**src/rtl/spi_master_fifo.sv**
```systemverilog
// spi_master_fifo: bus-mapped SPI master with SCK divider, CPOL/CPHA, chip-select modes and TX/RX byte FIFOs.
// Define SPI_IRQ_EN to add the irq output and the watermark registers at 0x50/0x54/0x70/0x74.
module spi_master_fifo #(
   parameter int TX_LG = 3,
   parameter int RX_LG = 3,
   parameter int NCS = 4,
   parameter int DIV_W = 12
) (
   input  logic           clk,
   input  logic           resetn,
   input  logic           rq_en,
   input  logic [6:0]     rq_addr,
   input  logic           rq_iswrite,
   input  logic [31:0]    rq_data,
   output logic           rs_en,
   output logic [31:0]    rs_data,
   output logic           spi_clk,
   output logic           spi_mosi,
   input  logic           spi_miso,
   output logic [NCS-1:0] spi_csn
`ifdef SPI_IRQ_EN
   ,
   output logic           irq
`endif
);
   typedef enum logic [1:0] {IDLE, SETUP, SHIFT, GAP} state_t;
   localparam logic [1:0] CS_HOLD = 2'd2;
   localparam logic [1:0] CS_OFF = 2'd3;

   state_t state, state_nx;
   logic [DIV_W-1:0] sckdiv, div_l, div_cnt;
   logic [1:0] sckmode, csmode, csmode_nx;
   logic [2:0] csid;
   logic [NCS-1:0] csdef;
   logic cpha_l, cs_on;
   logic [3:0] hc;
   logic [7:0] tx_sr, rx_sr, tx_byte, rx_byte;
   logic [7:0] tx_mem [2**TX_LG];
   logic [7:0] rx_mem [2**RX_LG];
   logic [TX_LG:0] tx_wp, tx_rp, tx_cnt;
   logic [RX_LG:0] rx_wp, rx_rp, rx_cnt;
   logic tx_full, tx_empty, rx_full, rx_empty;
   logic wr, rd, tx_push, rx_pop, tx_pop, rx_push;
   logic half_end, last_half, latch_cfg, cpha_use, edge_sample, edge_shift;
   logic [31:0] rd_data;

   assign wr = rq_en & rq_iswrite;
   assign rd = rq_en & ~rq_iswrite;
   assign tx_cnt = tx_wp - tx_rp;
   assign rx_cnt = rx_wp - rx_rp;
   assign tx_full = tx_cnt[TX_LG];
   assign rx_full = rx_cnt[RX_LG];
   assign tx_empty = tx_cnt == '0;
   assign rx_empty = rx_cnt == '0;
   assign tx_push = wr && rq_addr == 7'h48 && !tx_full;
   assign rx_pop = rd && rq_addr == 7'h4c && !rx_empty;
   assign csmode_nx = (wr && rq_addr == 7'h18) ? rq_data[1:0] : csmode;
   assign tx_byte = tx_mem[tx_rp[TX_LG-1:0]];
   assign half_end = div_cnt == div_l;
   assign last_half = state == SHIFT && half_end && hc == 4'd15;

   always_ff @(posedge clk or negedge resetn)
      if (!resetn) state <= IDLE;
      else state <= state_nx;

   always_comb begin
      state_nx = state;
      case (state)
         IDLE:    if (!tx_empty) state_nx = SETUP;
         SETUP:   if (half_end) state_nx = SHIFT;
         SHIFT:   if (last_half) state_nx = GAP;
         GAP:     if (half_end) state_nx = tx_empty ? IDLE : SHIFT;
         default: state_nx = IDLE;
      endcase
   end

   // Even half-periods end on the leading SCK edge; CPHA picks which parity samples.
   always_comb begin
      tx_pop = (state == IDLE || (state == GAP && half_end)) && !tx_empty;
      latch_cfg = (state == IDLE && !tx_empty) || last_half;
      rx_push = last_half && !rx_full;
      cpha_use = state == IDLE ? sckmode[0] : cpha_l;
      edge_sample = state == SHIFT && half_end && hc[0] == cpha_l;
      edge_shift = state == SHIFT && half_end && hc[0] != cpha_l;
      rx_byte = cpha_l ? {rx_sr[6:0], spi_miso} : rx_sr;
   end

   always_ff @(posedge clk or negedge resetn)
      if (!resetn) begin
         div_l <= '0;
         cpha_l <= 1'b0;
         div_cnt <= '0;
         hc <= '0;
         tx_sr <= '0;
         rx_sr <= '0;
         spi_clk <= 1'b0;
         spi_mosi <= 1'b0;
      end else begin
         div_cnt <= (state == IDLE || half_end) ? '0 : div_cnt + DIV_W'(1);
         if (latch_cfg) begin
            div_l <= sckdiv;
            cpha_l <= sckmode[0];
         end
         if (state == IDLE || latch_cfg) spi_clk <= sckmode[1];
         else if (state == SHIFT && half_end) spi_clk <= ~spi_clk;
         if (tx_pop) hc <= '0;
         else if (state == SHIFT && half_end) hc <= hc + 4'd1;
         if (tx_pop) begin
            tx_sr <= cpha_use ? tx_byte : {tx_byte[6:0], 1'b0};
            if (!cpha_use) spi_mosi <= tx_byte[7];
         end else if (edge_shift) begin
            spi_mosi <= tx_sr[7];
            tx_sr <= {tx_sr[6:0], 1'b0};
         end
         if (edge_sample) rx_sr <= {rx_sr[6:0], spi_miso};
      end

   // Chip select: asserted at frame start, released by AUTO at the end or by leaving HOLD while idle.
   always_ff @(posedge clk or negedge resetn)
      if (!resetn) begin
         cs_on <= 1'b0;
         spi_csn <= '1;
      end else if (state == IDLE && !tx_empty) begin
         cs_on <= csmode != CS_OFF;
         spi_csn <= csmode != CS_OFF ? csdef ^ (NCS'(1) << csid) : csdef;
      end else if (state == IDLE) begin
         if (!cs_on || csmode_nx != CS_HOLD) begin
            cs_on <= 1'b0;
            spi_csn <= csdef;
         end
      end else if (state == GAP && half_end && tx_empty && !csmode[1]) begin
         cs_on <= 1'b0;
         spi_csn <= csdef;
      end

   always_ff @(posedge clk) begin
      if (tx_push) tx_mem[tx_wp[TX_LG-1:0]] <= rq_data[7:0];
      if (rx_push) rx_mem[rx_wp[RX_LG-1:0]] <= rx_byte;
   end

`ifdef SPI_IRQ_EN
   logic [1:0] ie, ip;
   logic [TX_LG:0] txmark;
   logic [RX_LG:0] rxmark;
   assign ip = {rx_cnt > rxmark, tx_cnt < txmark};
   always_ff @(posedge clk or negedge resetn)
      if (!resetn) begin
         ie <= '0;
         txmark <= '0;
         rxmark <= '0;
         irq <= 1'b0;
      end else begin
         if (wr && rq_addr == 7'h70) ie <= rq_data[1:0];
         if (wr && rq_addr == 7'h50) txmark <= rq_data[TX_LG:0];
         if (wr && rq_addr == 7'h54) rxmark <= rq_data[RX_LG:0];
         irq <= |(ie & ip);
      end
`endif

   always_comb begin
      rd_data = '0;
      case (rq_addr)
         7'h00:   rd_data = 32'(sckdiv);
         7'h04:   rd_data = {30'd0, sckmode};
         7'h10:   rd_data = {29'd0, csid};
         7'h14:   rd_data = 32'(csdef);
         7'h18:   rd_data = {30'd0, csmode};
         7'h48:   rd_data = {tx_full, 31'd0};
         7'h4c:   rd_data = {rx_empty, 23'd0, rx_empty ? 8'd0 : rx_mem[rx_rp[RX_LG-1:0]]};
`ifdef SPI_IRQ_EN
         7'h50:   rd_data = 32'(txmark);
         7'h54:   rd_data = 32'(rxmark);
         7'h70:   rd_data = {30'd0, ie};
         7'h74:   rd_data = {30'd0, ip};
`endif
         default: rd_data = '0;
      endcase
   end

   always_ff @(posedge clk or negedge resetn)
      if (!resetn) begin
         tx_wp <= '0;
         tx_rp <= '0;
         rx_wp <= '0;
         rx_rp <= '0;
         sckdiv <= DIV_W'(3);
         sckmode <= '0;
         csid <= '0;
         csdef <= '1;
         csmode <= '0;
         rs_en <= 1'b0;
         rs_data <= '0;
      end else begin
         if (tx_push) tx_wp <= tx_wp + (TX_LG+1)'(1);
         if (tx_pop) tx_rp <= tx_rp + (TX_LG+1)'(1);
         if (rx_push) rx_wp <= rx_wp + (RX_LG+1)'(1);
         if (rx_pop) rx_rp <= rx_rp + (RX_LG+1)'(1);
         if (wr && rq_addr == 7'h00) sckdiv <= rq_data[DIV_W-1:0];
         if (wr && rq_addr == 7'h04) sckmode <= rq_data[1:0];
         if (wr && rq_addr == 7'h10 && rq_data < 32'(NCS)) csid <= rq_data[2:0];
         if (wr && rq_addr == 7'h14) csdef <= rq_data[NCS-1:0];
         csmode <= csmode_nx;
         rs_en <= rq_en;
         rs_data <= rd ? rd_data : '0;
      end
endmodule

```
**config.mk**
```make
export PLATFORM = ihp-sg13g2
export DESIGN_NAME = spi_master_fifo
export DESIGN_NICKNAME = d
export VERILOG_FILES = /design/src/rtl/spi_master_fifo.sv
export SDC_FILE = /design/constraint.sdc
export NUM_CORES = 1
export LEC_CHECK = 0
export BUFFER_PORTS_ARGS = -buffer_cell sg13g2_buf_2
export CORE_MARGIN = 30
export CORE_UTILIZATION = 40
export CTS_CLUSTER_SIZE = 8
export DETAILED_ROUTE_END_ITERATION = 6
export GPL_ROUTABILITY_DRIVEN = 1
export GPL_TIMING_DRIVEN = 0
export PLACE_DENSITY = 0.62
export SYNTH_ARGS = -nofsm -noshare
export SYNTH_HDL_FRONTEND = slang
export SYNTH_SLANG_ARGS = --single-unit
```
**constraint.sdc**
```tcl
create_clock -name clk -period 1.64 [get_ports clk]
set_input_delay 0.246 -clock clk [delete_from_list [all_inputs] [get_ports clk]]
set_output_delay 0.246 -clock clk [all_outputs]
set_load 0.05 [all_outputs]
```
======== Yosys cells after proc, flatten, opt, wreduce, memory -nomap -nowiden ========
Memory sizes are Yosys's and may differ from the RTL's.
Cells that the tools add are included.
word-level totals
  flip-flop bits (word level) ............. 126
  RAM bits ................................ 128
  memories kept ........................... 2
cells by class
  add/subtract/negate cells ............... 8
  magnitude comparators ................... 1
  equality and inequality tests ........... 21
  shift operators ......................... 1
  mux-type cells .......................... 36
  bitwise gates (word level) .............. 5
  reductions and logical operators ........ 42
memory list
  name    depth  width  read ports  clocked after Yosys merged registers in  wr ports  line  RTL
  rx_mem  8      8      1           0                                        1         39    logic [7:0] rx_mem [2**RX_LG];
  tx_mem  8      8      1           0                                        1         38    logic [7:0] tx_mem [2**TX_LG];
operator list
  operator                 number
  $pmux W32 S7             1
  $mux W8                  5
  $lt A32 B3 Y1 const B    1
  $mux W32                 1
  $mux W4                  7
  $eq A7 B5 Y1 const B     3
  $add A4 B1 Y4 const B    5
  $logic_and A1 B1 Y1      20
  $eq A7 B7 Y1 const B     2
  $mux W1                  14
  $ne A2 B2 Y1 const B     7
  $add A12 B1 Y12 const B  1
  $eq A12 B12 Y1           1
  $mux W12                 1
  $mux W2                  6
  $logic_not A4 Y1         2
  $pmux W2 S4              1
  $sub A4 B4 Y4            2
  $eq A7 B3 Y1 const B     1
  $logic_not A7 Y1         1
  $logic_not A1 Y1         6
  $reduce_bool A2 Y1       3
  $logic_or A1 B1 Y1       5
  $eq A2 B2 Y1 const B     2
  13 further kinds         16

======== Logic depth before layout (Yosys ltp) ========
Gate-level depths: netlist of run 1.
  depth after elaboration ................. 8
  gate-level depth with buffers ........... 10
  mapped depth without buffers ............ 6

======== Worst setup path before layout of run 1 ========
OpenSTA, ideal clock, no wires.
  path kind ............................... reg2reg
  start ................................... reg div_cnt[0]
  end ..................................... mem rx_mem[7][0]
  library setup time ...................... 0.122 ns
  arrival time ............................ 1.408 ns
  data required time ...................... 1.518 ns
  path slack .............................. 0.110 ns
  cell stages (with the launch flop) ...... 9
  clock period less this slack ............ 1.530 ns
  cell sequence ........................... dfrbpq_1 buf_8 xor2_1 nor4_2 nand4_1 nor4_2 and4_1 buf_8 mux2_1
between the ends
  word-level cells in the longest chain between the ends .. 6
ends and longest elaborated chain
  element                            line  RTL
  start: declaration                 31    logic [DIV_W-1:0] sckdiv, div_l, div_cnt;
  start signal: assignment           99    div_cnt <= (state == IDLE || half_end) ? '0 : div_cnt + DIV_W'(1);
  $eq A12 B12 Y1                     59    assign half_end = div_cnt == div_l;
  $logic_and A1 B1 Y1 (2 in series)  60    assign last_half = state == SHIFT && half_end && hc == 4'd15;
  $logic_and A1 B1 Y1                81    rx_push = last_half && !rx_full;
  $mux W1                            138   if (rx_push) rx_mem[rx_wp[RX_LG-1:0]] <= rx_byte;
  $mux W1 (not written as such)      138
  end: declaration                   39
No other way between the ends.

======== Worst setup path in the final report of run 1 ========
  start ................................... reg div_cnt[0]
  end ..................................... mem rx_mem[3][2]
The elaborated chain is that of the path after synthesis.

==> run metrics, run 1 <==
clock root cell buf_8; Comb pwr share 0.159; row count 60; Critical Path AT 1780 ps; slack of the critical path 29.83 ps; Cell Area, Synth 20,680 µm²; Avg Vias per Cell 6.041; Area growth, synth to finish 20.75%; initial core utilization 0.4016; CP Capture Type register; critical path type register to register; min-delay worst type primary input to register; TritonCTS Buffers 39; core footprint slightly above 50,000 µm²; final setup fails 0; #FFs+latches synth 235; Metal2 usage 0.1569; warnings from Yosys 1; Die X 287.4 µm; Die H 287.4 µm; drt pass-1 iters 4; syn_area_per_cell 22.38 µm²; max-slew violation count 0; crit path max fanout 8; Lkg Pwr 1823 nW; dpl cell area ~23,000 µm²; nets@finish 1,290; Min Clock Period, post-route about 1600 ps; Final Util 0.4849; Storage cell area 11,530 µm²; Metal4 usage 0; design area 24,970 µm²; first-pass GRT wire length 59,500 µm; Slew @ Worst Pin roughly 670 ps; grt peak-use layer Metal2; Final Hold Violating Endpoints 0; Seq pwr share 0.527; post-place setup slack -585.7 ps; maximum vdd drop 0.009262 V; HPWL after DPL 30,160 µm; number of global-route vias before repair 8,006; P_int 12.95 mW; Power, Total 16.10 mW; GR Util Metal3 0.1039; RSZ-0062 raised after global routing yes; DRC viols 0; Setup TNS 0 ps; Reg clk slew, reported paths around 30 ps; Total GRT Usage 0.06386; CTS Sinks 235; Fillers 2,836; switching share of total power 0.1954; max cap viols 0; CP startpoint kind register; fin crit share 0.9818; Cell variety after synth 33; # Taps 0; Seq/Total Area, Yosys 0.5567; via count 7,533; worst clock skew 9.144 ps; die area 82,580 µm²; I/O Pins 83; ratio of cells with drive above 1 in the final layout 0.1476; Longest Clk Path Bufs 3; pins over their fanout limit 0; drt wl/cell ~32 µm; drt total wl just over 40,000 µm; Routability Congestion 0.5138; CTS tree done; antenna violation net count after detailed routing 0; cell count after synthesis 924; Initial DRC Count 352; Clock H-tree levels 3; # diodes 0; Worst-Skew Late Latency about 300 ps; Worst slew margin 0.7338; PortBufs 57; gr ovfl total 0; status finished clean; Multi-input gate area between 8000 and 9000 µm²; initial antenna violation count 0; Fmax 621.1 MHz; P_sw 3.147 mW; largest net degree at the start of global routing 9; Clk pwr share 0.314; critical path required time 1810 ps; pwr/cell area 644.8 nW/µm²
==> metrics by stage <==
stage | cells | hold slack, ps
floorplan | 1069 | 262.4
global placement | 1126 | 283.3
detailed placement | 1180 | 282.4
CTS | 1228 | 55.20
global route | 1247 | 40.57
finish | 1247 | 80.43
==> layout make-up <==
| type | instances | share of cell area |
|---|---|---|
| repair buffers | 147 | 0.05639 |
| multi-input cells | 555 | 0.3305 |
| inverters | 27 | 0.005886 |
| clock buffers | 42 | 0.06845 |
| flip-flops and latches | 235 | 0.4617 |
| tie cells | 147 | 0.04273 |
| plain buffers | 94 | 0.03437 |
==> worst max-delay path, stage by stage, from the launching register on <==
cell	delay [ps]
dfrbpq_2	200
xor2_1	120
nor4_2	190
buf_1	110
nand3_1	110
buf_2	120
buf_8	90
nor4_2	90
nand3_1	170
buf_8	160
mux2_1	140
==> power groups by stage <==
stage / Clock [mW] / Combinational [mW] / Sequential (mW)
after floorplan: 0 / 1.74 / 8.51
after global placement: 0 / 2.23 / 8.53
after detailed placement: 0 / 2.34 / 8.52
after CTS: 5.08 / 2.45 / 8.47
after global routing: 5.30 / 2.74 / 8.52
final: 5.06 / 2.56 / 8.49
==> synthesized netlist by cell type <==
library cell | instances | share of area
buf_2 | 18 | 0.0079
or4_1 | 2 | 0.0014
a22oi_1 | 8 | 0.0042
mux4_1 | 32 | 0.059
xnor2_1 | 30 | 0.021
xor2_1 | 27 | 0.019
nor4_2 | 4 | 0.0042
a21o_1 | 4 | 0.0025
or2_1 | 4 | 0.0018
nor3_1 | 13 | 0.0057
nor3_2 | 1 | 0.00079
o21ai_1 | 28 | 0.012
tielo | 1 | 0.00035
tiehi | 1 | 0.00035
a21oi_1 | 20 | 0.0088
and3_1 | 2 | 0.0012
nand4_1 | 15 | 0.0079
mux2_1 | 196 | 0.17
buf_8 | 2 | 0.0023
and4_1 | 5 | 0.0035
nor4_1 | 17 | 0.0089
nor2_1 | 41 | 0.014
buf_4 | 3 | 0.0021
a221oi_1 | 7 | 0.0049
nand3_1 | 20 | 0.0088
and2_1 | 12 | 0.0053
inv_1 | 27 | 0.0071
nand2b_1 | 13 | 0.0057
nor2b_1 | 14 | 0.0061
dfrbpq_1 | 235 | 0.56
or3_1 | 4 | 0.0025
buf_1 | 82 | 0.029
nand2_1 | 36 | 0.013
==> path summary, 6_finish.rpt <==
kind,start,cells past startpoint,endpoint,slack (ps)
worst min-delay path,rq_en,1,rs_en,80
worst min register to register,div_cnt[0],1,div_cnt[0],280
worst max register to register,div_cnt[0],10,rx_mem[3][2],30
worst max-delay path,div_cnt[0],10,rx_mem[3][2],30
max in group asynchronous,resetn,4,rs_data[0],640
min in group asynchronous,resetn,2,rx_rp[3],530
==> state kept, by name, summed over array words and instances (netlist names), 8 cells and up <==
| signal | cells |
|---|---|
| rx_mem | 64 |
| tx_mem | 64 |
| rs_data | 13 |
| div_cnt | 12 |
| div_l | 12 |
| sckdiv | 12 |
| rx_sr | 8 |
| tx_sr | 8 |
==> metal layers <==
| layer | up-vias | wire length (µm) |
|---|---|---|
| Metal5 | - | 0 |
| Metal1 | 3959 | - |
| Metal4 | 0 | 519 |
| Metal2 | 3462 | 21720 |
| Metal3 | 112 | 18140 |
==> logic make-up after synthesis <==
logic type | share of synthesized area
flops | 0.5567
mux | 0.2309
simple gates | 0.09081
buf+inv | 0.04817
compound gates | 0.03263
xor+xnor | 0.04001
other cells | 0.0007019
==> timing repair <==
action,4_1_cts,5_1_grt
pin swaps,9,16
setup endpoints to repair,189,172
setup buffers,11,25
gates resized for setup,53,44
hold buffers,0,0
==> layout by cell type (no fill, tap or decap), drive strengths merged, types with 21 or more instances in the layout <==
| cell | n |
|---|---|
| buf | 283 |
| dfrbpq | 235 |
| inv | 27 |
| mux2 | 196 |
| mux4 | 32 |
| nand2 | 36 |
| nor2 | 41 |
| nor4 | 21 |
| o21ai | 28 |
| tiehi | 128 |
| xnor2 | 30 |
| xor2 | 27 |
Power figures use the tool's default switching activity.
==> inputs of run 2 (changes only) <==
--- a/config.mk
+++ b/config.mk
@@ -12,7 +12,6 @@
 export DETAILED_ROUTE_END_ITERATION = 6
 export GPL_ROUTABILITY_DRIVEN = 1
 export GPL_TIMING_DRIVEN = 0
-export PLACE_DENSITY = 0.62
 export SYNTH_ARGS = -nofsm -noshare
 export SYNTH_HDL_FRONTEND = slang
 export SYNTH_SLANG_ARGS = --single-unit
==> run 2 against run 1 <==
Die area is the same. Design area grew 0.32%. Critical path depth grew 1. Sequential share of layout area shrank 0.18 points. Worst hold slack gained 5.5 ps. Largest cell class unchanged. Clock skew grew 2.2 ps. Global-route usage shrank 0.14 points. First-iteration DRC count shrank 2.0%. Register-to-register slack lost 90 ps. Utilization grew 0.15 points. The run now ends with setup timing unresolved.
==> run metrics, run 2 (synthesized netlist as in run 1, its figures left out) <==
status complete, but fails checks (was finished clean); failing checks setup timing; drt pass-1 iters 4 (unchanged); Final Hold Violating Endpoints 0 (unchanged); Reg clk slew, reported paths 20 ps (was 30 ps); nets@finish 1,287 (was 1,290); Worst setup endpoint rx_mem[6][3] (was rx_mem[3][2]); Die X 287.4 µm (unchanged); # Taps 0 (unchanged); CTS Sinks 235 (unchanged); worst clock skew 11.37 ps (was 9.144 ps); CP delay by family, top buffers and inverters (was simple AND/OR/NAND/NOR gates); final setup fails 28 (was 0); Worst path max stage delay 190 ps (was 200 ps); # diodes 0 (unchanged); gr ovfl total 0 (unchanged); HPWL after DPL 29,570 µm (was 30,160 µm); Min Clock Period, post-route 1702 ps (was 1610 ps); ratio of cells with drive above 1 in the final layout 0.1431 (was 0.1476); worst reg2reg path depth 11 (was 10); min-delay worst type primary input to register (unchanged); dpl cell area 22,640 µm² (unchanged); I/O Pins 83 (unchanged); Lkg Pwr 1817 nW (was 1823 nW); first-pass GRT wire length 58,650 µm (was 59,500 µm); DRC viols 0 (unchanged); slack of the critical path -62.50 ps (was 29.83 ps); critical path type register to register (unchanged); FF-to-FF Start div_cnt[7] (was div_cnt[0]); Fillers 2,840 (was 2,836); Worst slew margin 0.7688 (was 0.7338); pins over their fanout limit 0 (unchanged); number of global-route vias before repair 8,012 (was 8,006); Area growth, synth to finish 21.14% (was 20.75%); Critical Path AT 1870 ps (was 1780 ps); Clock H-tree levels 3 (unchanged); row count 60 (unchanged); largest net degree at the start of global routing 9 (unchanged); Slew @ Worst Pin 579.7 ps (was 667.4 ps); initial core utilization 0.4016 (unchanged); fin crit share 1.038 (was 0.9818); PortBufs 57 (unchanged); clock root cell buf_8 (unchanged); Die H 287.4 µm (unchanged); Avg Vias per Cell 5.926 (was 6.041); Worst path depth 11 (was 10); reg2reg end rx_mem[6][3] (was rx_mem[3][2]); maximum vdd drop 0.007225 V (was 0.009262 V); commonest non-fill, non-tap cell in the layout dfrbpq_1 (unchanged); antenna violation net count after detailed routing 0 (unchanged); CP startpoint kind register (unchanged); drt wl/cell 31.59 µm (was 32.39 µm); most frequent cells in the layout dfrbpq_1, mux2_1, tiehi, buf_1, buf_2 (was dfrbpq_1, mux2_1, buf_1, tiehi, buf_2); max cap viols 0 (unchanged); flop2flop setup slack -60 ps (was 30 ps); critical path required time 1810 ps (about the same); GR Util Metal3 0.1021 (was 0.1039); Longest Clk Path Bufs 3 (unchanged); grt peak-use layer Metal2 (unchanged); CTS tree done (unchanged); Hold Slack 85.96 ps (was 80.43 ps); critical path startpoint div_cnt[7] (was div_cnt[0]); Initial DRC Count 345 (was 352); crit path max fanout 8 (unchanged); via count 7,372 (was 7,533); critical path, cell by cell xor2_1 -> nor4_2 -> buf_1 -> nand4_1 -> buf_2 -> buf_8 -> nor4_2 -> buf_2 -> nand4_1 -> buf_8 -> mux2_1 (was xor2_1 -> nor4_2 -> buf_1 -> nand3_1 -> buf_2 -> buf_8 -> nor4_2 -> nand3_1 -> buf_8 -> mux2_1); initial antenna violation count 0 (unchanged); pwr/cell area 642.1 nW/µm² (was 644.8 nW/µm²); core footprint 51,490 µm² (unchanged); CP Capture Type register (unchanged); Fmax 587.4 MHz (was 621.1 MHz); Worst-Skew Late Latency 300 ps (about the same); drt total wl 39,300 µm (was 40,390 µm); RSZ-0062 raised after global routing yes (unchanged); Total GRT Usage 0.06248 (was 0.06386); die area 82,580 µm² (unchanged); max-slew violation count 0 (unchanged); CP Buf/Inv Count 5 (was 4); Metal4 usage 0 (unchanged); design area 25,050 µm² (was 24,970 µm²); Routability Congestion 0.5114 (was 0.5138); Metal2 usage 0.1529 (was 0.1569); TritonCTS Buffers 39 (unchanged); Critical-path top delay cell nor4_2 (was dfrbpq_2)
run 2: cell count changes in the layout (fill, tap and decap cells not counted):
cell | previous run | this run
buf_4 | 11 | 6
buf_2 | 85 | 80
buf_8 | 24 | 33
nor2_2 | 0 | 1
dfrbpq_2 | 9 | 4
dfrbpq_1 | 226 | 231
buf_1 | 129 | 127
nor4_2 | 9 | 8
nor3_1 | 11 | 8
mux2_2 | 4 | 1
nor4_1 | 12 | 13
nor2_1 | 41 | 40
mux2_1 | 192 | 195
nor3_2 | 3 | 6
run 2: worst register-to-register path, stage by stage, from the launching register on:
cell and delay, ps:
dfrbpq_2 180, xor2_1 120, nor4_2 190, buf_1 120
nand4_1 130, buf_2 120, buf_8 70, nor4_2 100
buf_2 130, nand4_1 150, buf_8 140, mux2_1 140
run 2: per-stage QoR:
stage	setup TNS [ps]	std cells	total power [mW]	util	worst slack [ps]
after floorplan	0	1069	10.24	-	109.5
after global routing	-7903	1244	16.58	0.4865	-184.2
after CTS	-451.4	1232	16.01	0.4796	-50.64
after detailed placement	-46120	1180	10.84	0.4397	-562.1
after global placement	-48070	1126	10.73	0.4321	-283.1
final	-885.2	1244	16.08	0.4865	-62.50
run 2: worst min path at each step:
stage,from,slack [ps],endpoint,cells after the start
after floorplan,sckdiv[0],260,div_l[0],1
after global placement,sckdiv[10],280,rs_data[10],1
after detailed placement,sckdiv[9],290,rs_data[9],1
after CTS,rq_en,60,rs_en,1
after global routing,rq_en,40,rs_en,1
final,rq_en,90,rs_en,1
run 2: repair_timing:
item                                    CTS  global route
setup buffers                            14            17
resized for setup                        55            42
hold buffers                              0             0
endpoints found under the setup margin  186           179
pin swaps                                 8             9
hold endpoints to repair                  0             0
run 2: cell type report:
cell class | instances | area, µm² | area share
inverters | 27 | 147.0 | 0.005867
multi-input cells | 555 | 8261 | 0.3298
plain buffers | 97 | 938.0 | 0.03745
tie cells | 147 | 1067 | 0.04259
flip-flops and latches | 235 | 11520 | 0.4599
repair buffers | 141 | 1408 | 0.05621
clock buffers | 42 | 1709 | 0.06823
run 2: metal layers:
layer,wire length (µm),share of wire
Metal2,21520,0.55
Metal3,17460,0.44
Metal4,327,0.0083
Metal5,0,0
run 2: power breakdown:
| group | internal, mW | total [mW] | switching (mW) |
|---|---|---|---|
| combinational | 1.36 | 2.60 | 1.24 |
| clock | 3.32 | 5.03 | 1.70 |
| sequential | 8.29 | 8.46 | 0.167 |
| total | 13.0 | 16.1 | 3.11 |
